This run uses the ASAP7 PDK with modified .lib files. The gates' delay, capacitance and power values were changed, so the results differ from those of the original ASAP7. The other PDK files (.lef, .gds, wire RC) are unchanged.

===== config.mk =====
export PLATFORM = asap7
export DESIGN_NAME = reg_file_write_ctrl
export DESIGN_NICKNAME = d
export VERILOG_FILES = /design/src/rtl/reg_file_ctrl_pkg.sv /design/src/rtl/rr_arb2.sv /design/src/rtl/reg_file_write_ctrl.sv
export SDC_FILE = /design/constraint.sdc
export NUM_CORES = 1
export LEC_CHECK = 0
export ABC_AREA = 1
export BUFFER_PORTS_ARGS = -buffer_cell BUFx4_ASAP7_75t_R
export CAP_MARGIN = 20
export CORE_MARGIN = 1
export CORE_UTILIZATION = 50
export CORNER = TC
export CTS_BUF_LIST = BUFx4_ASAP7_75t_R
export CTS_CLUSTER_SIZE = 24
export DETAILED_ROUTE_END_ITERATION = 8
export PLACE_DENSITY = 0.78
export SLEW_MARGIN = 20
export SYNTH_ARGS = -nofsm -noshare
export SYNTH_HDL_FRONTEND = slang
export SYNTH_SLANG_ARGS = --single-unit
export TC_NLDM_LIB_FILES = /design/modified/asap7sc7p5t_AO_RVT_TT_nldm_211120.lib /design/modified/asap7sc7p5t_INVBUF_RVT_TT_nldm_220122.lib /design/modified/asap7sc7p5t_OA_RVT_TT_nldm_211120.lib /design/modified/asap7sc7p5t_SIMPLE_RVT_TT_nldm_211120.lib /design/modified/asap7sc7p5t_SEQ_RVT_TT_nldm_220123.lib

===== constraint.sdc =====
# times in ps, capacitances in fF
create_clock -name CLK -period 280 [get_ports CLK]
set_input_delay 28 -clock CLK [delete_from_list [all_inputs] [get_ports CLK]]
set_output_delay 28 -clock CLK [all_outputs]
set_load 1 [all_outputs]

===== src/rtl/reg_file_ctrl_pkg.sv =====
// Shared types and constants for the register-file write-port controller.
package reg_file_ctrl_pkg;

  localparam int unsigned RF_DW    = 8;
  localparam int unsigned RF_AW    = 3;
  localparam int unsigned RF_NREGS = 8;

  typedef enum logic {
    ST_IDLE  = 1'b0,
    ST_CLEAR = 1'b1
  } state_e;

  localparam logic GNT_A = 1'b0;
  localparam logic GNT_B = 1'b1;

endpackage


===== src/rtl/rr_arb2.sv =====
// Two-requester round-robin arbiter; combinational, the parent registers the results.
module rr_arb2 (
  input  logic       req_a,
  input  logic       req_b,
  input  logic       last_gnt,
  output logic [1:0] gnt_c,
  output logic       last_gnt_nxt_c
);

  import reg_file_ctrl_pkg::*;

  // A wins when alone or when B was granted last; B wins otherwise.
  always_comb begin
    gnt_c          = 2'b00;
    last_gnt_nxt_c = last_gnt;
    if (req_a && (!req_b || (last_gnt == GNT_B))) begin
      gnt_c          = 2'b01;
      last_gnt_nxt_c = GNT_A;
    end else if (req_b) begin
      gnt_c          = 2'b10;
      last_gnt_nxt_c = GNT_B;
    end
  end

endmodule


===== src/rtl/reg_file_write_ctrl.sv =====
// Write-port controller for the register file: round-robin writeback
// arbitration between two requesters plus a sequenced clear-all.
module reg_file_write_ctrl #(
  parameter int unsigned DW    = reg_file_ctrl_pkg::RF_DW,
  parameter int unsigned AW    = reg_file_ctrl_pkg::RF_AW,
  parameter int unsigned NREGS = reg_file_ctrl_pkg::RF_NREGS
) (
  input  logic          CLK,
  input  logic          RESET,
  input  logic          A_REQ,
  input  logic [AW-1:0] A_ADDR,
  input  logic [DW-1:0] A_DATA,
  output logic          A_ACK,
  input  logic          B_REQ,
  input  logic [AW-1:0] B_ADDR,
  input  logic [DW-1:0] B_DATA,
  output logic          B_ACK,
  input  logic          CLR_REQ,
  output logic          CLR_DONE,
  output logic          WRITE,
  output logic [AW-1:0] INADDRESS,
  output logic [DW-1:0] IN,
  output logic          BUSY,
  output logic          LAST_GNT
);

  import reg_file_ctrl_pkg::*;

  // One extra bit so the terminal count NREGS is distinct from address 0.
  localparam int unsigned CW = AW + 1;

  state_e        state;
  logic [CW-1:0] cnt;
  logic          elig_a;
  logic          elig_b;
  logic [1:0]    gnt_c;
  logic          last_gnt_nxt_c;

  // A transaction already acked but not yet withdrawn must not be granted again.
  assign elig_a = A_REQ & ~A_ACK;
  assign elig_b = B_REQ & ~B_ACK;

  rr_arb2 u_arb (
    .req_a          (elig_a),
    .req_b          (elig_b),
    .last_gnt       (LAST_GNT),
    .gnt_c          (gnt_c),
    .last_gnt_nxt_c (last_gnt_nxt_c)
  );

  always_ff @(posedge CLK or negedge RESET) begin
    if (!RESET) begin
      state     <= ST_IDLE;
      cnt       <= '0;
      WRITE     <= 1'b0;
      INADDRESS <= '0;
      IN        <= '0;
      A_ACK     <= 1'b0;
      B_ACK     <= 1'b0;
      CLR_DONE  <= 1'b0;
      BUSY      <= 1'b0;
      LAST_GNT  <= GNT_B;
    end else begin
      WRITE    <= 1'b0;
      A_ACK    <= 1'b0;
      B_ACK    <= 1'b0;
      CLR_DONE <= 1'b0;
      case (state)
        ST_IDLE: begin
          // A clear request lingering through its own CLR_DONE cycle is ignored.
          if (CLR_REQ && !CLR_DONE) begin
            state <= ST_CLEAR;
            cnt   <= '0;
          end else if (gnt_c != 2'b00) begin
            WRITE     <= 1'b1;
            INADDRESS <= gnt_c[0] ? A_ADDR : B_ADDR;
            IN        <= gnt_c[0] ? A_DATA : B_DATA;
            A_ACK     <= gnt_c[0];
            B_ACK     <= gnt_c[1];
            LAST_GNT  <= last_gnt_nxt_c;
          end
        end
        ST_CLEAR: begin
          if (cnt == CW'(NREGS)) begin
            state    <= ST_IDLE;
            BUSY     <= 1'b0;
            CLR_DONE <= 1'b1;
          end else begin
            WRITE     <= 1'b1;
            INADDRESS <= cnt[AW-1:0];
            IN        <= '0;
            BUSY      <= 1'b1;
            cnt       <= cnt + CW'(1);
          end
        end
        default: state <= ST_IDLE;
      endcase
    end
  end

endmodule


===== asap7_excerpts/config.mk =====
# Excerpt of asap7/config.mk
# The design's config.mk overrides what is set with ?=.
export DONT_USE_CELLS          = *x1p*_ASAP7* *xp*_ASAP7*
export DONT_USE_CELLS          += SDF* ICG*
export IO_PLACER_H             ?= M4
export IO_PLACER_V             ?= M5
export MIN_ROUTING_LAYER       ?= M2
export MIN_CLK_ROUTING_LAYER   ?= M4
export MAX_ROUTING_LAYER       ?= M7

===== asap7_excerpts/tech.lef =====
# Excerpt of asap7/lef/asap7_tech_1x_201209.lef
LAYER M1
  TYPE ROUTING ;
  DIRECTION VERTICAL ;
  PITCH 0.036 ;
  WIDTH 0.018 ;
END M1
LAYER M2
  TYPE ROUTING ;
  DIRECTION HORIZONTAL ;
  WIDTH 0.018 ;
  PITCH 0.045 0.036 ;
END M2
LAYER M3
  TYPE ROUTING ;
  DIRECTION VERTICAL ;
  PITCH 0.036 ;
  WIDTH 0.018 ;
END M3
LAYER M4
  TYPE ROUTING ;
  DIRECTION HORIZONTAL ;
  PITCH 0.048 ;
  WIDTH 0.024 ;
END M4
LAYER M5
  TYPE ROUTING ;
  DIRECTION VERTICAL ;
  PITCH 0.048 ;
  WIDTH 0.024 ;
END M5
LAYER M6
  TYPE ROUTING ;
  DIRECTION HORIZONTAL ;
  PITCH 0.064 ;
  WIDTH 0.032 ;
END M6
LAYER M7
  TYPE ROUTING ;
  DIRECTION VERTICAL ;
  PITCH 0.064 ;
  WIDTH 0.032 ;
  TYPE ROUTING ;
  DIRECTION VERTICAL ;
END M7
# Excerpt of asap7/lef/asap7sc7p5t_28_R_1x_220121a.lef
SITE asap7sc7p5t
  CLASS CORE ;
  SIZE 0.054 BY 0.270 ;
END asap7sc7p5t

===== asap7_excerpts/setRC.tcl =====
# Excerpt of asap7/setRC.tcl
# Resistance in kohm and capacitance in fF, per um of wire. Final timing uses extracted values instead.
set_layer_rc -layer M2 -resistance 4.62311E-02 -capacitance 1.84542E-01
set_layer_rc -layer M3 -resistance 3.63251E-02 -capacitance 1.53955E-01
set_layer_rc -layer M4 -resistance 2.03083E-02 -capacitance 1.89434E-01
set_layer_rc -layer M5 -resistance 1.93005E-02 -capacitance 1.71593E-01
set_layer_rc -layer M6 -resistance 1.18619E-02 -capacitance 1.76146E-01
set_layer_rc -layer M7 -resistance 1.25311E-02 -capacitance 1.47030E-01
set_wire_rc -signal -resistance 3.23151E-02 -capacitance 1.73323E-01
set_wire_rc -clock -resistance 5.13971E-02 -capacitance 1.44549E-01

===== asap7_excerpts/modified/cells.lib =====
/* Modified .lib (not the original ASAP7 values) */
/* Excerpt of the modified library that the flow read. Cells: for some kinds of gate, the type with
   the most total area after synthesis (run 1). Some cells of the worst setup path after layout (run
   1) are included. Some of that path's arcs have their delay table, with only the index points near
   the path's slews and loads. Of an arc's conditions, only those that set its delay on the path are
   kept. The other tables are samples, cut to their first index points. All files have the units and
   conditions of the first. Everything else is left out. */
/* /design/modified/asap7sc7p5t_AO_RVT_TT_nldm_211120.lib (modified) */
library (asap7sc7p5t_AO_RVT_TT_nldm_211120) {
  delay_model : table_lookup;
  capacitive_load_unit (1,ff);
  leakage_power_unit : "1pW";
  time_unit : "1ps";
  voltage_unit : "1V";
  nom_voltage : 0.7;
  lu_table_template (delay_template_7x7_x1) {
    variable_1 : input_net_transition;
    variable_2 : total_output_net_capacitance;
  }
  cell (AO21x1_ASAP7_75t_R) {
    area : 0.08748;
    leakage_power () {
      value : 207.479;
    }
    pin (Y) {
      direction : output;
      function : "(A1 * A2) + (B)";
      max_capacitance : 46.08;
      timing () {
        related_pin : "A1";
        timing_sense : positive_unate;
        timing_type : combinational;
        cell_rise (delay_template_7x7_x1) {
          index_1 ("5, 10");
          index_2 ("0.72, 1.44");
          values ( \
            "15.1456, 18.1183", \
            "16.152, 19.1233" \
          );
        }
      }
    }
    pin (A1) {
      direction : input;
      capacitance : 0.745074;
    }
    pin (A2) {
      direction : input;
      capacitance : 0.763827;
    }
    pin (B) {
      direction : input;
      capacitance : 0.764788;
    }
  }
}
/* /design/modified/asap7sc7p5t_INVBUF_RVT_TT_nldm_220122.lib (modified) */
library (asap7sc7p5t_INVBUF_RVT_TT_nldm_211120) {
  lu_table_template (delay_template_7x7_x1) {
    variable_1 : input_net_transition;
    variable_2 : total_output_net_capacitance;
  }
  power_lut_template (power_template_7x7_x1) {
    variable_1 : input_transition_time;
    variable_2 : total_output_net_capacitance;
  }
  cell (BUFx6f_ASAP7_75t_R) {
    area : 0.1458;
    leakage_power () {
      value : 965.882;
    }
    pin (Y) {
      direction : output;
      function : "A";
      max_capacitance : 184.32;
      timing () {
        related_pin : "A";
        timing_sense : positive_unate;
        timing_type : combinational;
        cell_rise (delay_template_7x7_x1) {
          index_1 ("5, 10, 20");
          index_2 ("2.88, 5.76, 11.52");
          values ( \
            "13.6607, 15.9127, 19.8675", \
            "15.2705, 17.5179, 21.4783", \
            "18.3447, 20.5829, 24.527" \
          );
        }
      }
    }
    pin (A) {
      direction : input;
      capacitance : 1.11867;
    }
  }
  cell (INVx1_ASAP7_75t_R) {
    area : 0.04374;
    leakage_power () {
      value : 136.082;
    }
    pin (Y) {
      direction : output;
      function : "!A";
      max_capacitance : 46.08;
      timing () {
        related_pin : "A";
        timing_sense : negative_unate;
        timing_type : combinational;
        cell_fall (delay_template_7x7_x1) {
          index_1 ("20, 40, 80, 160");
          index_2 ("0.72, 1.44, 2.88, 5.76");
          values ( \
            "6.16472, 8.15832, 11.225, 16.8952", \
            "8.09409, 10.8718, 14.9958, 21.3799", \
            "10.5881, 14.4679, 20.2499, 28.7569", \
            "13.7363, 19.0557, 27.063, 38.8743" \
          );
        }
      }
      internal_power () {
        related_pin : "A";
        rise_power (power_template_7x7_x1) {
          index_1 ("5, 10");
          index_2 ("0.72, 1.44");
          values ( \
            "0.149538, 0.153451", \
            "0.142972, 0.146663" \
          );
        }
      }
    }
    pin (A) {
      direction : input;
      capacitance : 0.849301;
    }
  }
}
/* /design/modified/asap7sc7p5t_OA_RVT_TT_nldm_211120.lib (modified) */
library (asap7sc7p5t_OA_RVT_TT_nldm_211120) {
  lu_table_template (delay_template_7x7_x1) {
    variable_1 : input_net_transition;
    variable_2 : total_output_net_capacitance;
  }
  power_lut_template (power_template_7x7_x1) {
    variable_1 : input_transition_time;
    variable_2 : total_output_net_capacitance;
  }
  cell (OA21x2_ASAP7_75t_R) {
    area : 0.10206;
    pin (Y) {
      direction : output;
      function : "(A1 * B) + (A2 * B)";
      max_capacitance : 92.16;
      timing () {
        related_pin : "B";
        timing_sense : positive_unate;
        timing_type : combinational;
        when : "(A1 * !A2)";
        cell_rise (delay_template_7x7_x1) {
          index_1 ("40, 80, 160");
          index_2 ("1.44, 2.88, 5.76");
          values ( \
            "14.9406, 16.835, 20.1181", \
            "18.0503, 19.9963, 23.3162", \
            "22.3953, 24.4336, 27.834" \
          );
        }
      }
    }
    pin (A1) {
      direction : input;
      capacitance : 0.532497;
    }
    pin (A2) {
      direction : input;
      capacitance : 0.561495;
    }
    pin (B) {
      direction : input;
      capacitance : 0.549748;
    }
  }
  cell (OAI21x1_ASAP7_75t_R) {
    area : 0.11664;
    leakage_power () {
      value : 392.238;
    }
    pin (Y) {
      direction : output;
      function : "(!A1 * !A2) + (!B)";
      max_capacitance : 46.08;
      timing () {
        related_pin : "A1";
        timing_sense : negative_unate;
        timing_type : combinational;
        cell_rise (delay_template_7x7_x1) {
          index_1 ("10, 20, 40");
          index_2 ("0.72, 1.44, 2.88");
          values ( \
            "6.04279, 7.51077, 10.4134", \
            "7.64755, 9.19173, 12.1045", \
            "9.94148, 11.9796, 15.4489" \
          );
        }
      }
      timing () {
        related_pin : "B";
        timing_sense : negative_unate;
        timing_type : combinational;
        when : "(!A1 * A2)";
        cell_fall (delay_template_7x7_x1) {
          index_1 ("5, 10");
          index_2 ("5.76, 11.52, 23.04");
          values ( \
            "11.6359, 20.0368, 36.6518", \
            "12.4562, 20.7884, 37.4686" \
          );
        }
      }
      internal_power () {
        related_pin : "B";
        when : "(!A1 * A2)";
        rise_power (power_template_7x7_x1) {
          index_1 ("5, 10, 20");
          index_2 ("0.72, 1.44, 2.88");
          values ( \
            "0.43182, 0.436458, 0.443911", \
            "0.419242, 0.427642, 0.430695", \
            "0.413776, 0.416231, 0.425915" \
          );
        }
      }
    }
    pin (A1) {
      direction : input;
      capacitance : 1.0679;
    }
    pin (A2) {
      direction : input;
      capacitance : 0.914397;
    }
    pin (B) {
      direction : input;
      capacitance : 1.20066;
    }
  }
}
/* /design/modified/asap7sc7p5t_SIMPLE_RVT_TT_nldm_211120.lib (modified) */
library (asap7sc7p5t_SIMPLE_RVT_TT_nldm_211120) {
  lu_table_template (delay_template_7x7_x1) {
    variable_1 : input_net_transition;
    variable_2 : total_output_net_capacitance;
  }
  cell (AND2x2_ASAP7_75t_R) {
    area : 0.08748;
    leakage_power () {
      value : 193.224;
    }
    pin (Y) {
      direction : output;
      function : "(A * B)";
      max_capacitance : 92.16;
      timing () {
        related_pin : "A";
        timing_sense : positive_unate;
        timing_type : combinational;
        cell_rise (delay_template_7x7_x1) {
          index_1 ("5, 10");
          index_2 ("1.44, 2.88");
          values ( \
            "17.8557, 21.1482", \
            "18.9687, 22.2513" \
          );
        }
      }
    }
    pin (A) {
      direction : input;
      capacitance : 0.662157;
    }
    pin (B) {
      direction : input;
      capacitance : 0.721061;
    }
  }
  cell (NAND2x2_ASAP7_75t_R) {
    area : 0.1458;
    leakage_power () {
      value : 333.922;
    }
    pin (Y) {
      direction : output;
      function : "(!A) + (!B)";
      max_capacitance : 92.16;
      timing () {
        related_pin : "B";
        timing_sense : negative_unate;
        timing_type : combinational;
        cell_rise (delay_template_7x7_x1) {
          index_1 ("10, 20, 40");
          index_2 ("11.52, 23.04");
          values ( \
            "26.5049, 46.1898", \
            "29.5394, 49.3462", \
            "36.1301, 55.7577" \
          );
        }
      }
    }
    pin (A) {
      direction : input;
      capacitance : 2.63321;
    }
    pin (B) {
      direction : input;
      capacitance : 2.79414;
    }
  }
  cell (NOR2x1_ASAP7_75t_R) {
    area : 0.08748;
    leakage_power () {
      value : 131.3;
    }
    pin (Y) {
      direction : output;
      function : "(!A * !B)";
      max_capacitance : 46.08;
      timing () {
        related_pin : "A";
        timing_sense : negative_unate;
        timing_type : combinational;
        cell_rise (delay_template_7x7_x1) {
          index_1 ("5, 10");
          index_2 ("0.72, 1.44, 2.88");
          values ( \
            "8.16661, 10.6354, 15.4988", \
            "9.48967, 11.9779, 16.8667" \
          );
        }
      }
    }
    pin (A) {
      direction : input;
      capacitance : 1.19162;
    }
    pin (B) {
      direction : input;
      capacitance : 1.21044;
    }
  }
  cell (OR3x1_ASAP7_75t_R) {
    area : 0.08748;
    leakage_power () {
      value : 203.5;
    }
    pin (Y) {
      direction : output;
      function : "(A) + (B) + (C)";
      max_capacitance : 46.08;
      timing () {
        related_pin : "A";
        timing_sense : positive_unate;
        timing_type : combinational;
        cell_rise (delay_template_7x7_x1) {
          index_1 ("5, 10, 20");
          index_2 ("0.72, 1.44");
          values ( \
            "6.5193, 8.01885", \
            "7.3404, 8.8371", \
            "8.74915, 10.2495" \
          );
        }
      }
    }
    pin (A) {
      direction : input;
      capacitance : 0.632915;
    }
    pin (B) {
      direction : input;
      capacitance : 0.591776;
    }
    pin (C) {
      direction : input;
      capacitance : 0.592082;
    }
  }
  cell (TIEHIx1_ASAP7_75t_R) {
    area : 0.04374;
    leakage_power () {
      value : 1.42924;
    }
    pin (H) {
      direction : output;
      function : "1";
    }
  }
  cell (XOR2x2_ASAP7_75t_R) {
    area : 0.16038;
    leakage_power () {
      value : 504.912;
    }
    pin (Y) {
      direction : output;
      function : "(A * !B) + (!A * B)";
      max_capacitance : 92.16;
      timing () {
        related_pin : "A";
        timing_sense : positive_unate;
        timing_type : combinational;
        when : "!B";
        cell_rise (delay_template_7x7_x1) {
          index_1 ("5, 10, 20");
          index_2 ("1.44, 2.88, 5.76");
          values ( \
            "12.0946, 14.1458, 17.6612", \
            "12.728, 14.7777, 18.2931", \
            "13.9024, 15.9426, 19.4457" \
          );
        }
      }
    }
    pin (A) {
      direction : input;
      capacitance : 0.985296;
    }
    pin (B) {
      direction : input;
      capacitance : 1.04007;
    }
  }
}
/* /design/modified/asap7sc7p5t_SEQ_RVT_TT_nldm_220123.lib (modified) */
library (asap7sc7p5t_SEQ_RVT_TT_nldm_220123) {
  lu_table_template (delay_template_7x7) {
    variable_1 : input_net_transition;
    variable_2 : total_output_net_capacitance;
  }
  power_lut_template (passive_power_template_7x1) {
    variable_1 : input_transition_time;
  }
  cell (DFFASRHQNx1_ASAP7_75t_R) {
    area : 0.37908;
    leakage_power () {
      value : 369.35;
    }
    pin (QN) {
      direction : output;
      function : "IQN";
      max_capacitance : 46.08;
      timing () {
        related_pin : "CLK";
        timing_sense : non_unate;
        timing_type : rising_edge;
        cell_rise (delay_template_7x7) {
          index_1 ("10, 20, 40");
          index_2 ("5.76, 11.52, 23.04, 46.08");
          values ( \
            "41.2276, 53.6097, 77.0712, 123.497", \
            "42.9405, 55.333, 78.7149, 125.296", \
            "45.7853, 58.1655, 81.6275, 128.054" \
          );
        }
      }
    }
    pin (CLK) {
      direction : input;
      capacitance : 0.499931;
      internal_power () {
        when : "(!D * !RESETN * !SETN * !QN)";
        rise_power (passive_power_template_7x1) {
          index_1 ("5, 10");
          values ( \
            "0.216281, 0.213927" \
          );
        }
      }
    }
    pin (D) {
      direction : input;
      capacitance : 0.606613;
    }
    pin (RESETN) {
      direction : input;
      capacitance : 0.798973;
    }
    pin (SETN) {
      direction : input;
      capacitance : 1.16581;
    }
    ff (IQN,IQNN) {
      clear : "!SETN";
      clocked_on : "CLK";
      next_state : "!D";
      preset : "!RESETN";
    }
  }
}

(results with the modified .lib)
The excerpt's cells in the synthesized netlist (run 1)
{ "synth_cells_by_type": {"columns": ["cell_type", "count", "area_um2"], "rows": [
  ["DFFASRHQNx1", 22, 8.340],
  ["OAI21x1", 27, 3.149],
  ["INVx1", 37, 1.618],
  ["NOR2x1", 12, 1.050],
  ["OR3x1", 8, 0.700],
  ["BUFx6f", 4, 0.583],
  ["NAND2x2", 4, 0.583],
  ["OA21x2", 2, 0.204],
  ["AND2x2", 2, 0.175],
  ["AO21x1", 2, 0.175],
  ["XOR2x2", 1, 0.160],
  ["TIEHIx1", 1, 0.044],
  ["other types (8)", 22, 2.624],
  ["total", 144, 19.406]
]} }

Cell delays on the worst setup path of the routed design (run 1)
With extracted wires. A load is pins plus wire; the timer also models wire resistance, so a delay can differ from the table's value at that load.
{ "layout_path_start": {"path_type": "register to register", "launch_clock_arrival_ps": 49.4} }
{ "layout_path_arcs": {"columns": ["cell_type", "arc", "edge_in_out", "input_wire_delay_ps", "input_transition_ps", "load_cap_fF", "cell_delay_ps"], "rows": [
  ["DFFASRHQNx1", "CLK to QN", "rise to rise", 0.0, 24.7, 11.94, 56.0],
  ["OA21x2", "B to Y", "rise to rise", 1.9, 61.6, 2.79, 18.3],
  ["OAI21x1", "B to Y", "rise to fall", 0.3, 9.8, 9.39, 17.1],
  ["NAND2x2", "B to Y", "fall to rise", 0.5, 33.9, 12.35, 34.7],
  ["INVx1", "A to Y", "rise to fall", 0.6, 55.9, 2.27, 14.9],
  ["OAI21x1", "A1 to Y", "fall to rise", 0.2, 17.6, 0.86, 7.5]
]} }
{ "layout_capture": {"t_arrival_ps": 201.7, "t_required_ps": 320.1, "setup_slack_ps": 118.4} }

(results with the modified .lib)
==> results of run 1 <==
[placed cells by master, fill, tap and decap left out, drive strengths merged]
cell       count
BUF           51
OR4            1
AO21           2
OAI21         27
INV           41
TIEHI         22
OAI22         10
NOR2          12
OR2            2
AND2           2
XOR2           1
DFFASRHQN     22
NAND2          7
OA21           2
OR3            8
[power groups by stage]
| stage | logic [mW] | clock network (mW) | registers [mW] |
|---|---|---|---|
| after floorplan | 0.259 | 0 | 0.118 |
| after global placement | 0.256 | 0 | 0.145 |
| after detailed placement | 0.259 | 0 | 0.146 |
| after CTS | 0.261 | 0.0546 | 0.144 |
| after global routing | 0.271 | 0.0570 | 0.146 |
| final | 0.259 | 0.0537 | 0.143 |
[repair_timing]
action,CTS,global route
hold endpoints to repair,18,2
setup buffers,0,0
hold buffers,3,2
[through the flow]
stage          setup WS (ps)  util, %  power [mW]
5_1_grt                  111     70.3       0.474
3_5_place_dp             122     68.3       0.405
6_report                 118     70.3       0.456
3_3_place_gp             126     68.3       0.402
4_1_cts                  119     69.9       0.459
2_1_floorplan            146        -       0.377
[layout make-up]
type,instances,area (µm²),share of cell area [%]
clock buffer,3,0.306,1.19
clock inverter,1,0.0583,0.227
inverter,40,1.79,6.98
multi-input combinational,74,8.19,31.9
sequential,22,8.34,32.5
tap,44,1.28,4.99
tie,22,0.962,3.75
timing repair buffer,48,4.75,18.5
[worst max-delay path by stage]
stage                   endpoint  slack (ps)
floorplan           INADDRESS[1]         146
global placement    INADDRESS[2]         126
detailed placement  INADDRESS[1]         122
CTS                 INADDRESS[1]         119
global route        INADDRESS[2]         111
finish              INADDRESS[1]         118
[layer usage]
layer | vias to the layer above | GRT usage [%]
M1 | 554 | -
M2 | 730 | 13.0
M3 | 79 | 14.3
M4 | 32 | 2.95
M5 | 0 | 3.35
M6 | 0 | 0
M7 | - | 0
[worst max-delay path: cells and delay by family, from the launching register on]
kind | cells | cell delay [ps]
compound gates | 3 | 43
buf+inv | 1 | 15
flops | 1 | 56
simple gates | 1 | 35
[cells by family after synthesis]
logic type	count (synthesis)	share of synthesized area (%)
flip-flops	22	43.0
AND/OR/NAND/NOR	32	15.7
XOR/XNOR	1	0.826
other	1	0.225
buffers and inverters	47	14.6
AO/OA/AOI/OAI	41	25.7
==> impl_metrics.prom, run 1 <==
# TYPE chip_impl_metric gauge
chip_impl_info{name="crit_start_category",value="register"} 1
chip_impl_metric{name="fraction_of_post_synthesis_cell_area_in_the_top_cell_type_by_area",unit="%"} 43.0
chip_impl_metric{name="ys_ff_latch",unit=""} 22
chip_impl_metric{name="drt_pre_antenna_iters",unit=""} 2
chip_impl_info{name="registers.top_by_ff_count",value="IN"} 1
chip_impl_metric{name="largest_stage_delay_on_the_critical_path",unit="ps"} 56
chip_impl_metric{name="synth.cell_area",unit="µm²"} 19.4
chip_impl_metric{name="dp.final_hpwl",unit="µm"} 294
chip_impl_metric{name="max-vdd-ir-drop",unit="mV"} 4.93
chip_impl_metric{name="nNetsFinal",unit=""} 238
chip_impl_info{name="cp_cell_sequence",value="OA21x2, OAI21x1, NAND2x2, INVx1, OAI21x1"} 1
chip_impl_metric{name="floorplan.io_pins",unit=""} 44
chip_impl_metric{name="rrSetupSlack",unit="ps"} 118
chip_impl_metric{name="syn_area_per_cell",unit="µm²"} 0.135
chip_impl_metric{name="largest_register_ff_count",unit=""} 8
chip_impl_metric{name="layout.cell_area.non_filler",unit="µm²"} 25.7
chip_impl_metric{name="worst_skew_pair.late_latency",unit="ps"} 49
chip_impl_metric{name="core_region_area",unit="µm²"} 36.6
chip_impl_metric{name="cts-resized-gates",unit=""} 0
chip_impl_info{name="hold_end",value="IN[4]"} 1
chip_impl_metric{name="hold_depth",unit=""} 3
chip_impl_metric{name="power.share.switching",unit="%"} 45.8
chip_impl_info{name="postSynth.topFlopCell",value="DFFASRHQNx1_ASAP7_75t_R"} 1
chip_impl_metric{name="final_min_period_over_clock_period",unit="%"} 57.7
chip_impl_metric{name="synth.yosys.seq_area_share",unit="%"} 43.0
chip_impl_metric{name="routed-wl-m4",unit="µm"} 30
chip_impl_metric{name="flow.area_growth_from_synthesis",unit="%"} 32.4
chip_impl_metric{name="fraction_of_registers_with_async_set_reset",unit="%"} 100
chip_impl_metric{name="hold_ws",unit="ps"} 0.0269
chip_impl_metric{name="numCtsBuffers",unit=""} 3
chip_impl_metric{name="syn_inst",unit=""} 144
chip_impl_metric{name="ant_nets",unit=""} 0
chip_impl_info{name="synthTopCellsByArea",value="DFFASRHQNx1_ASAP7_75t_R 43%, OAI21x1_ASAP7_75t_R 16%, INVx1_ASAP7_75t_R 8.3%"} 1
chip_impl_info{name="synth_largest_area_cell",value="DFFASRHQNx1_ASAP7_75t_R"} 1
chip_impl_metric{name="drv.max_cap_violation_count",unit=""} 0
chip_impl_metric{name="port_buffers",unit=""} 43
chip_impl_metric{name="net_switching_power_figure",unit="mW"} 0.209
chip_impl_metric{name="m3RoutedLength",unit="µm"} 182
chip_impl_metric{name="die_h",unit="µm"} 8.23
chip_impl_metric{name="crit_required",unit="ps"} 320
chip_impl_metric{name="critPathMaxFanout",unit=""} 13
chip_impl_metric{name="clkSlewWorstSetupHoldPaths",unit="ps"} 25
chip_impl_metric{name="timing.fmax",unit="MHz"} 6190
chip_impl_metric{name="drt_iter0_drc",unit=""} 19
chip_impl_info{name="grt_setup_unrepaired",value="false"} 1
chip_impl_info{name="topRoutingLayerUsed",value="M5"} 1
chip_impl_metric{name="p_leak",unit="nW"} 40.6
chip_impl_metric{name="period_needed",unit="ps"} 162
chip_impl_metric{name="final_layout_size_suffix_gt1_share",unit="%"} 31.4
chip_impl_metric{name="power_report.internal_total",unit="mW"} 0.247
chip_impl_metric{name="cts.sinks",unit=""} 22
chip_impl_metric{name="slew_violations",unit=""} 0
chip_impl_info{name="criticalPathCategory",value="register to register"} 1
chip_impl_metric{name="routed_wl",unit="µm"} 360
chip_impl_metric{name="relSlewSlack",unit="%"} 72.5
chip_impl_info{name="tritoncts",value="built"} 1
chip_impl_metric{name="yosys.cell_types.count",unit=""} 20
chip_impl_info{name="r2r_start",value="state"} 1
chip_impl_metric{name="globalRouteOverflowTotal",unit=""} 0
chip_impl_info{name="yosysMostFrequentCell",value="INVx1_ASAP7_75t_R"} 1
chip_impl_info{name="crit_top_cell",value="OAI21x1_ASAP7_75t_R"} 1
chip_impl_info{name="holdCritPathClass",value="input port to register"} 1
chip_impl_metric{name="ff2ff_path_depth",unit=""} 5
chip_impl_metric{name="clock_path_buffers",unit=""} 2
chip_impl_metric{name="post_layout_nonfiller_instances",unit=""} 254
chip_impl_info{name="critical_path.startpoint",value="state"} 1
chip_impl_info{name="status",value="finished clean"} 1
chip_impl_metric{name="fp.dieArea",unit="µm²"} 67.7
chip_impl_metric{name="dp_cells",unit=""} 245
chip_impl_metric{name="starting_density_of_the_core",unit="%"} 53.1
chip_impl_metric{name="grt_pass1_wl",unit="µm"} 585
chip_impl_info{name="synth_commonest_cells",value="37 x INVx1_ASAP7_75t_R, 27 x OAI21x1_ASAP7_75t_R, 22 x DFFASRHQNx1_ASAP7_75t_R, 12 x NOR2x1_ASAP7_75t_R, 10 x OAI22x1_ASAP7_75t_R"} 1
chip_impl_info{name="end_kind",value="register"} 1
chip_impl_metric{name="cts.htree.levels",unit=""} 1
chip_impl_metric{name="fp.dieW",unit="µm"} 8.23
chip_impl_metric{name="routabilityCongestion",unit=""} 0.484
chip_impl_metric{name="drcViolationCount",unit=""} 0
chip_impl_metric{name="comb_power_share",unit="%"} 56.8
chip_impl_metric{name="finalSetupViolCount",unit=""} 0
chip_impl_metric{name="num_rows",unit=""} 22
chip_impl_info{name="reg.largest.list",value="IN x8, cnt x4, INADDRESS x3"} 1
chip_impl_info{name="min_from",value="B_DATA[4]"} 1
chip_impl_info{name="worst_r2r_endpoint",value="INADDRESS[1]"} 1
chip_impl_metric{name="fillerInstances",unit=""} 211
chip_impl_metric{name="count_of_warnings_emitted_by_yosys",unit=""} 1
chip_impl_metric{name="worstPathArrival",unit="ps"} 202
chip_impl_metric{name="wl_per_cell",unit="µm"} 1.42
chip_impl_metric{name="fin_setup_tns",unit="ps"} 0
chip_impl_metric{name="detail_route.wirelength.m2",unit="µm"} 120
chip_impl_metric{name="dpl-instance-area",unit="µm²"} 25.0
chip_impl_metric{name="grt_max_degree",unit=""} 23
chip_impl_metric{name="power.density_cell_area",unit="nW/µm²"} 17800
chip_impl_metric{name="pwr-share-clk",unit="%"} 11.8
chip_impl_metric{name="power.share.sequential",unit="%"} 31.4
chip_impl_metric{name="grt_pass1_vias",unit=""} 1390
chip_impl_metric{name="n_antenna_cell",unit=""} 0
chip_impl_metric{name="vias_per_cell",unit=""} 5.49
chip_impl_metric{name="final_skew",unit="ps"} 2.95
chip_impl_metric{name="timing_hold_violations_final",unit=""} 0
chip_impl_metric{name="vias",unit=""} 1395
chip_impl_info{name="clock-root-buffer",value="BUFx4_ASAP7_75t_R"} 1
chip_impl_info{name="cp_slowest_cell",value="DFFASRHQNx1_ASAP7_75t_R"} 1
chip_impl_metric{name="worst_pin_slew",unit="ps"} 88.1
chip_impl_metric{name="grt_use_total",unit="%"} 6.86
Note: power is estimated with default switching activity, not from simulation.
==> run 2, diff against run 1 <==
==> constraint.sdc (replaced) <==
# times in ps, capacitances in fF
create_clock -name CLK -period 160 [get_ports CLK]
set_input_delay 16 -clock CLK [delete_from_list [all_inputs] [get_ports CLK]]
set_output_delay 16 -clock CLK [all_outputs]
set_load 1 [all_outputs]
(results with the modified .lib)
==> run 2 against run 1 <==
The run now ends with hold timing unresolved. Worst hold slack lost 1.4 ps. Critical path depth stayed put. Via count is 9.2% higher. Cell count up 9.4%. Register-to-register slack got worse by 110 ps. Power up 87%. Sequential power is 55% higher. Die area did not move. Sequential share of layout area shrank 2.3 points. Largest power group unchanged. Largest cell class unchanged.
==> impl_metrics.prom, run 2 (synthesized netlist as in run 1, its figures left out) <==
# TYPE chip_impl_metric gauge
chip_impl_metric{name="flow.area_growth_from_synthesis",unit="%"} 42.6
chip_impl_metric{name="clock_path_buffers",unit=""} 2
chip_impl_metric{name="ant_nets",unit=""} 0
chip_impl_metric{name="fillerInstances",unit=""} 185
chip_impl_metric{name="final_min_period_over_clock_period",unit="%"} 94.1
chip_impl_metric{name="place_ws",unit="ps"} 15.1
chip_impl_metric{name="final_critical_path_setup_slack",unit="ps"} 9.41
chip_impl_info{name="layout.cells.most_common_list",value="46 x BUFx4_ASAP7_75t_R, 38 x INVx1_ASAP7_75t_R, 27 x OAI21x1_ASAP7_75t_R"} 1
chip_impl_metric{name="grt_max_degree",unit=""} 23
chip_impl_metric{name="worstPathBufferInverterCount",unit=""} 1
chip_impl_metric{name="crit_required",unit="ps"} 200
chip_impl_metric{name="hold_ws",unit="ps"} -1.33
chip_impl_metric{name="starting_density_of_the_core",unit="%"} 53.1
chip_impl_info{name="critical_path.top_delay_family",value="simple AND/OR/NAND/NOR gates"} 1
chip_impl_metric{name="max-vdd-ir-drop",unit="mV"} 10.1
chip_impl_metric{name="relSlewSlack",unit="%"} 81.7
chip_impl_info{name="clock-root-buffer",value="BUFx4_ASAP7_75t_R"} 1
chip_impl_metric{name="drt_pre_antenna_iters",unit=""} 2
chip_impl_metric{name="clkSlewWorstSetupHoldPaths",unit="ps"} 24
chip_impl_metric{name="num_rows",unit=""} 22
chip_impl_metric{name="timing_hold_violations_final",unit=""} 6
chip_impl_metric{name="dp.final_hpwl",unit="µm"} 303
chip_impl_metric{name="p_total",unit="mW"} 0.853
chip_impl_metric{name="groute.layer.m4.usage",unit="%"} 2.95
chip_impl_info{name="end_kind",value="register"} 1
chip_impl_info{name="violated_checks",value="hold timing"} 1
chip_impl_info{name="cp_cell_sequence",value="AND2x2, OAI21x1, NAND2x2, OAI22x1, BUFx2"} 1
chip_impl_metric{name="port_buffers",unit=""} 43
chip_impl_info{name="crit_start_category",value="register"} 1
chip_impl_metric{name="numCtsBuffers",unit=""} 3
chip_impl_metric{name="floorplan.io_pins",unit=""} 44
chip_impl_metric{name="critPathMaxFanout",unit=""} 11
chip_impl_metric{name="globalRouteOverflowTotal",unit=""} 0
chip_impl_metric{name="nNetsFinal",unit=""} 262
chip_impl_metric{name="power.share.sequential",unit="%"} 26.0
chip_impl_metric{name="slew_violations",unit=""} 0
chip_impl_metric{name="grt_util_m2",unit="%"} 13.8
chip_impl_metric{name="vias",unit=""} 1524
chip_impl_metric{name="power_report.internal_total",unit="mW"} 0.475
chip_impl_info{name="grt_setup_unrepaired",value="false"} 1
chip_impl_metric{name="timing.fmax",unit="MHz"} 6640
chip_impl_metric{name="period_needed",unit="ps"} 151
chip_impl_metric{name="drt_iter0_drc",unit=""} 14
chip_impl_metric{name="comb_power_share",unit="%"} 63.1
chip_impl_metric{name="fp.dieArea",unit="µm²"} 67.7
chip_impl_metric{name="drv.max_cap_violation_count",unit=""} 0
chip_impl_metric{name="cts.sinks",unit=""} 22
chip_impl_info{name="criticalPathCategory",value="register to register"} 1
chip_impl_info{name="tritoncts",value="built"} 1
chip_impl_metric{name="power.density_cell_area",unit="nW/µm²"} 30800
chip_impl_info{name="holdCritPathClass",value="input port to async pin"} 1
chip_impl_metric{name="routabilityCongestion",unit=""} 0.485
chip_impl_metric{name="finalSetupViolCount",unit=""} 0
chip_impl_metric{name="layout.area.seq",unit="µm²"} 8.34
chip_impl_metric{name="cts.htree.levels",unit=""} 1
chip_impl_metric{name="fin_setup_tns",unit="ps"} 0
chip_impl_metric{name="largest_register_ff_count",unit=""} 8
chip_impl_metric{name="fp.dieW",unit="µm"} 8.23
chip_impl_metric{name="grt_pass1_vias",unit=""} 1622
chip_impl_info{name="registers.top_by_ff_count",value="IN"} 1
chip_impl_info{name="cp_slowest_cell",value="DFFASRHQNx1_ASAP7_75t_R"} 1
chip_impl_metric{name="worst_pin_slew",unit="ps"} 58.7
chip_impl_metric{name="worstPathArrival",unit="ps"} 191
chip_impl_metric{name="final_layout_size_suffix_gt1_share",unit="%"} 38.0
chip_impl_metric{name="power.share.switching",unit="%"} 44.3
chip_impl_metric{name="wl_per_cell",unit="µm"} 1.40
chip_impl_metric{name="routed_wl",unit="µm"} 389
chip_impl_metric{name="multiInputGateArea",unit="µm²"} 8.19
chip_impl_metric{name="pwr-share-clk",unit="%"} 10.9
chip_impl_metric{name="grt_pass1_wl",unit="µm"} 678
chip_impl_metric{name="net_switching_power_figure",unit="mW"} 0.377
chip_impl_metric{name="drcViolationCount",unit=""} 0
chip_impl_info{name="reg.largest.list",value="IN x8, cnt x4, INADDRESS x3"} 1
chip_impl_info{name="status",value="finished with violations"} 1
chip_impl_metric{name="m3_usage",unit="%"} 17.3
chip_impl_info{name="grt.busiest_layer",value="M3"} 1
chip_impl_metric{name="core_region_area",unit="µm²"} 36.6
chip_impl_metric{name="grt_use_total",unit="%"} 7.76
chip_impl_metric{name="worst_skew_pair.late_latency",unit="ps"} 49
chip_impl_metric{name="die_h",unit="µm"} 8.23
chip_impl_metric{name="layout.cell_area.non_filler",unit="µm²"} 27.7
chip_impl_metric{name="final_skew",unit="ps"} 2.53
chip_impl_metric{name="n_antenna_cell",unit=""} 0
chip_impl_info{name="final_common_cell",value="BUFx4_ASAP7_75t_R"} 1
chip_impl_metric{name="largest_stage_delay_on_the_critical_path",unit="ps"} 38
chip_impl_metric{name="p_leak",unit="nW"} 46.7
chip_impl_metric{name="dpl-instance-area",unit="µm²"} 25.2
chip_impl_metric{name="vias_per_cell",unit=""} 5.48
[run 2: cell types whose count changed in the layout (fill, tap and decap cells not counted)]
cell,previous run,this run
BUFx6f_ASAP7_75t_R,0,2
BUFx2_ASAP7_75t_R,5,20
BUFx3_ASAP7_75t_R,0,7
INVx1_ASAP7_75t_R,37,38
INVx2_ASAP7_75t_R,4,3
[run 2: path summary, 6_finish.rpt]
kind / startpoint / to / slack, ps / cells after the start
min reg2reg: INADDRESS[2] / INADDRESS[2] / 34 / 2
max: B_ACK / IN[7] / 9 / 5
min: RESET / cnt[3] / -1 / 2
max reg2reg: B_ACK / IN[7] / 9 / 5
min in group CLK: CLR_REQ / cnt[3] / 3 / 5
max in group asynchronous: RESET / LAST_GNT / 135 / 2
[run 2: metal layers]
| layer | vias up | wire (µm) |
|---|---|---|
| M7 | - | 0 |
| M6 | 0 | 0 |
| M5 | 0 | 31 |
| M4 | 32 | 35 |
| M3 | 92 | 205 |
| M2 | 798 | 116 |
| M1 | 602 | - |
[run 2: cell type report]
cell class	count	area share [%]
flip-flops and latches	22	30.1
repair buffers	72	24.4
clock buffers	3	1.11
well taps	44	4.64
inverters	40	6.48
clock inverters	1	0.158
tie cells	22	3.48
multi-input cells	74	29.6
[run 2: power by group through the flow]
stage	clock [mW]	combinational, mW	sequential, mW
5_1_grt	0.0979	0.563	0.225
4_1_cts	0.0931	0.523	0.222
3_5_place_dp	0	0.504	0.226
3_3_place_gp	0	0.497	0.224
6_report	0.0930	0.538	0.222
2_1_floorplan	0	0.453	0.206
[run 2: timing repair]
item,in CTS,in global routing
gates resized for setup,0,0
hold buffers,20,0
setup buffers,0,6
hold endpoints to repair,33,0
setup endpoints to repair,0,8
[run 2: through the flow]
stage | std cells | utilization (%)
floorplan | 165 | -
global placement | 248 | 69.0
detailed placement | 248 | 69.0
CTS | 272 | 73.9
global route | 278 | 75.7
finish | 278 | 75.7
==> run 3, diff against run 2 <==
--- a/config.mk
+++ b/config.mk
@@ -5,7 +5,6 @@
 export SDC_FILE = /design/constraint.sdc
 export NUM_CORES = 1
 export LEC_CHECK = 0
-export ABC_AREA = 1
 export BUFFER_PORTS_ARGS = -buffer_cell BUFx4_ASAP7_75t_R
 export CAP_MARGIN = 20
 export CORE_MARGIN = 1
@@ -14,7 +13,7 @@
 export CTS_BUF_LIST = BUFx4_ASAP7_75t_R
 export CTS_CLUSTER_SIZE = 24
 export DETAILED_ROUTE_END_ITERATION = 8
-export PLACE_DENSITY = 0.78
+export PLACE_DENSITY = 0.79
 export SLEW_MARGIN = 20
 export SYNTH_ARGS = -nofsm -noshare
 export SYNTH_HDL_FRONTEND = slang
(results with the modified .lib)
==> run 3 against run 2 <==
Clock-buffer cell count did not move. Largest power group unchanged. Global-route usage is 0.34 points higher. Sequential share of layout area rose by 2.2 points. Flip-flop and latch count unchanged. Combinational power decreased by 3%. Fmax shrank 8.1%. The flow finishes with violations (setup timing). Clock skew up 0.21 ps. Worst setup slack worse by 13 ps. Via count decreased by 5.1%.
==> impl_metrics.prom, run 3 <==
# TYPE chip_impl_metric gauge
chip_impl_info{name="yosysMostFrequentCell",value="INVx1_ASAP7_75t_R"} 1
chip_impl_metric{name="finalSetupViolCount",unit=""} 6
chip_impl_metric{name="largest_register_ff_count",unit=""} 8
chip_impl_info{name="registers.top_by_ff_count",value="IN"} 1
chip_impl_metric{name="drcViolationCount",unit=""} 0
chip_impl_metric{name="die_h",unit="µm"} 7.95
chip_impl_info{name="postSynth.topFlopCell",value="DFFASRHQNx1_ASAP7_75t_R"} 1
chip_impl_info{name="violated_checks",value="setup timing"} 1
chip_impl_info{name="reg.largest.list",value="IN x8, cnt x4, INADDRESS x3"} 1
chip_impl_metric{name="yosys.cell_types.count",unit=""} 30
chip_impl_metric{name="worstPathArrival",unit="ps"} 208
chip_impl_info{name="crit_start_category",value="register"} 1
chip_impl_info{name="tritoncts",value="built"} 1
chip_impl_metric{name="routed_wl",unit="µm"} 381
chip_impl_info{name="status",value="finished with violations"} 1
chip_impl_metric{name="layout.core_utilization",unit="%"} 77.3
chip_impl_metric{name="grt_pass1_vias",unit=""} 1514
chip_impl_info{name="holdCritPathClass",value="input port to async pin"} 1
chip_impl_metric{name="final_min_period_over_clock_period",unit="%"} 102
chip_impl_info{name="synthTopCellsByArea",value="DFFASRHQNx1_ASAP7_75t_R 47%, OA21x2_ASAP7_75t_R 8.1%, AO21x1_ASAP7_75t_R 5.9%"} 1
chip_impl_metric{name="timing.fmax",unit="MHz"} 6100
chip_impl_metric{name="cts.sinks",unit=""} 22
chip_impl_metric{name="flow.area_growth_from_synthesis",unit="%"} 45.7
chip_impl_metric{name="grt_use_total",unit="%"} 8.10
chip_impl_metric{name="cts.htree.levels",unit=""} 1
chip_impl_metric{name="final_critical_path_setup_slack",unit="ps"} -3.93
chip_impl_metric{name="rrSetupSlack",unit="ps"} -4
chip_impl_metric{name="vias",unit=""} 1446
chip_impl_metric{name="core_region_area",unit="µm²"} 33.4
chip_impl_metric{name="critPathMaxFanout",unit=""} 10
chip_impl_info{name="cp_slowest_cell",value="DFFASRHQNx1_ASAP7_75t_R"} 1
chip_impl_metric{name="syn_area_per_cell",unit="µm²"} 0.144
chip_impl_metric{name="nNetsFinal",unit=""} 233
chip_impl_info{name="end_kind",value="register"} 1
chip_impl_metric{name="fillerInstances",unit=""} 171
chip_impl_metric{name="crit_required",unit="ps"} 204
chip_impl_metric{name="fraction_of_registers_with_async_set_reset",unit="%"} 100
chip_impl_metric{name="timing_hold_violations_final",unit=""} 0
chip_impl_metric{name="grt_max_degree",unit=""} 23
chip_impl_metric{name="synth.cell_area",unit="µm²"} 17.7
chip_impl_metric{name="worst_skew_pair.late_latency",unit="ps"} 48
chip_impl_metric{name="drv.max_cap_violation_count",unit=""} 0
chip_impl_info{name="layout.cells.most_common_list",value="46 x BUFx4_ASAP7_75t_R, 24 x INVx1_ASAP7_75t_R, 22 x DFFASRHQNx1_ASAP7_75t_R, 22 x TIEHIx1_ASAP7_75t_R, 15 x BUFx3_ASAP7_75t_R"} 1
chip_impl_info{name="clock-root-buffer",value="BUFx4_ASAP7_75t_R"} 1
chip_impl_info{name="final_common_cell",value="BUFx4_ASAP7_75t_R"} 1
chip_impl_metric{name="syn_inst",unit=""} 123
chip_impl_info{name="criticalPathCategory",value="register to register"} 1
chip_impl_metric{name="pwr-share-clk",unit="%"} 10.3
chip_impl_metric{name="comb_power_share",unit="%"} 63.0
chip_impl_metric{name="largest_stage_delay_on_the_critical_path",unit="ps"} 37
chip_impl_metric{name="floorplan.io_pins",unit=""} 44
chip_impl_metric{name="fp.dieW",unit="µm"} 7.95
chip_impl_metric{name="num_rows",unit=""} 21
chip_impl_metric{name="fp.dieArea",unit="µm²"} 63.2
chip_impl_metric{name="clock_path_buffers",unit=""} 2
chip_impl_info{name="cp_cell_sequence",value="AND3x1, NOR2x1, BUFx6f, AO21x1, AO32x2"} 1
chip_impl_metric{name="synth.yosys.seq_area_share",unit="%"} 47.1
chip_impl_metric{name="globalRouteOverflowTotal",unit=""} 0
chip_impl_metric{name="final_layout_size_suffix_gt1_share",unit="%"} 49.0
chip_impl_metric{name="vias_per_cell",unit=""} 5.88
chip_impl_metric{name="period_needed",unit="ps"} 164
chip_impl_metric{name="numCtsBuffers",unit=""} 3
chip_impl_metric{name="net_switching_power_figure",unit="mW"} 0.313
chip_impl_metric{name="ant_nets",unit=""} 0
chip_impl_info{name="synth_largest_area_cell",value="DFFASRHQNx1_ASAP7_75t_R"} 1
chip_impl_metric{name="max-vdd-ir-drop",unit="mV"} 25.6
chip_impl_info{name="synth_commonest_cells",value="24 x INVx1_ASAP7_75t_R, 22 x DFFASRHQNx1_ASAP7_75t_R, 14 x OA21x2_ASAP7_75t_R, 12 x AO21x1_ASAP7_75t_R, 7 x AO32x2_ASAP7_75t_R"} 1
chip_impl_metric{name="clkSlewWorstSetupHoldPaths",unit="ps"} 22
chip_impl_metric{name="power.density_cell_area",unit="nW/µm²"} 32000
chip_impl_metric{name="final_skew",unit="ps"} 2.74
chip_impl_metric{name="wl_per_cell",unit="µm"} 1.55
chip_impl_metric{name="power.share.switching",unit="%"} 37.9
chip_impl_metric{name="n_antenna_cell",unit=""} 0
chip_impl_metric{name="power.share.sequential",unit="%"} 26.7
chip_impl_metric{name="count_of_warnings_emitted_by_yosys",unit=""} 1
chip_impl_metric{name="relSlewSlack",unit="%"} 82.6
chip_impl_metric{name="routabilityCongestion",unit=""} 0.496
chip_impl_info{name="grt_setup_unrepaired",value="true"} 1
chip_impl_metric{name="starting_density_of_the_core",unit="%"} 53.1
chip_impl_metric{name="drt_iter0_drc",unit=""} 14
chip_impl_metric{name="fraction_of_post_synthesis_cell_area_in_the_top_cell_type_by_area",unit="%"} 47.1
chip_impl_metric{name="drt_pre_antenna_iters",unit=""} 2
chip_impl_metric{name="dp.final_hpwl",unit="µm"} 306
chip_impl_metric{name="p_leak",unit="nW"} 42.6
chip_impl_metric{name="worst_pin_slew",unit="ps"} 55.7
chip_impl_metric{name="slew_violations",unit=""} 0
chip_impl_metric{name="fin_setup_tns",unit="ps"} -16.3
chip_impl_metric{name="port_buffers",unit=""} 43
chip_impl_metric{name="power_report.internal_total",unit="mW"} 0.512
chip_impl_metric{name="cts-resized-gates",unit=""} 0
chip_impl_metric{name="grt_pass1_wl",unit="µm"} 633
chip_impl_metric{name="ys_ff_latch",unit=""} 22
run 3: cell count changes after synthesis, sizes merged, moves of 2 or more:
cell / change
OAI21: -26
INV: -16
OA21: +12
AO21: +10
OAI22: -10
AO32: +9
NOR2: -9
AND3: +6
OR3: -5
AO22: +2
AOI21: +2
NAND2: -2
run 3: metrics by stage:
stage / total power, mW / setup WS, ps / hold WS [ps] / std cells / instance area [µm²]
CTS: 0.818 / -2.49 / 1.77 / 243 / 25.5
global route: 0.855 / -7.80 / 2.18 / 246 / 25.8
floorplan: 0.575 / -6.63 / 2.40 / 144 / 18.7
finish: 0.825 / -3.93 / 1.38 / 246 / 25.8
detailed placement: 0.730 / -0.0748 / 35.1 / 237 / 25.0
global placement: 0.723 / 2.25 / 34.3 / 237 / 25.0
run 3: worst max-delay path: cells and delay by family, from the launching register on:
kind	cells	cell delay, ps
simple gates	2	45
compound gates	2	53
flops	1	37
buf+inv	1	23
run 3: what timing repair did:
action / 4_1_cts / 5_1_grt
endpoints found under the hold margin: 23 / 0
hold buffers: 2 / 0
setup buffers: 1 / 3
pin swaps: 1 / 2
endpoints found under the setup margin: 6 / 10
run 3: final cells by class:
cell class / instances / area (µm²) / share of cell area (%)
timing repair buffer: 65 / 6.58 / 25.5
tap: 42 / 1.22 / 4.75
inverter: 24 / 1.05 / 4.07
tie: 22 / 0.962 / 3.73
sequential: 22 / 8.34 / 32.3
clock buffer: 3 / 0.306 / 1.19
multi-input combinational: 68 / 7.35 / 28.5
run 3: worst paths after layout:
| check | startpoint | endpoint | cells past startpoint |
|---|---|---|---|
| setup / recovery | B_ACK | IN[3] | 5 |
| hold / removal | RESET | WRITE | 2 |
| setup reg to reg | B_ACK | IN[3] | 5 |
| hold reg to reg | BUSY | BUSY | 1 |
| max in group asynchronous | RESET | LAST_GNT | 2 |
| min in group CLK | A_ADDR[2] | INADDRESS[2] | 3 |
run 3: kinds of logic after synthesis:
| logic type | after synthesis | share of synthesized area (%) |
|---|---|---|
| AO/OA/AOI/OAI | 44 | 28.4 |
| buffers and inverters | 32 | 11.2 |
| AND/OR/NAND/NOR | 24 | 13.1 |
| flip-flops | 22 | 47.1 |
| other | 1 | 0.247 |
run 3: metal layers:
metal | vias to the layer above | routed length (µm) | track usage, %
M1 | 559 | - | -
M4 | 24 | 48 | 3.48
M3 | 106 | 199 | 17.3
M7 | - | 0 | 0
M6 | 0 | 0 | 0
M2 | 757 | 110 | 15.5
M5 | 0 | 23 | 3.33
run 3: power by group through the flow:
| stage | registers (mW) | clock network, mW | logic, mW |
|---|---|---|---|
| 3_3_place_gp | 0.223 | 0 | 0.500 |
| 3_5_place_dp | 0.224 | 0 | 0.506 |
| 2_1_floorplan | 0.218 | 0 | 0.357 |
| 6_report | 0.220 | 0.0849 | 0.520 |
| 5_1_grt | 0.224 | 0.0906 | 0.541 |
| 4_1_cts | 0.221 | 0.0865 | 0.511 |
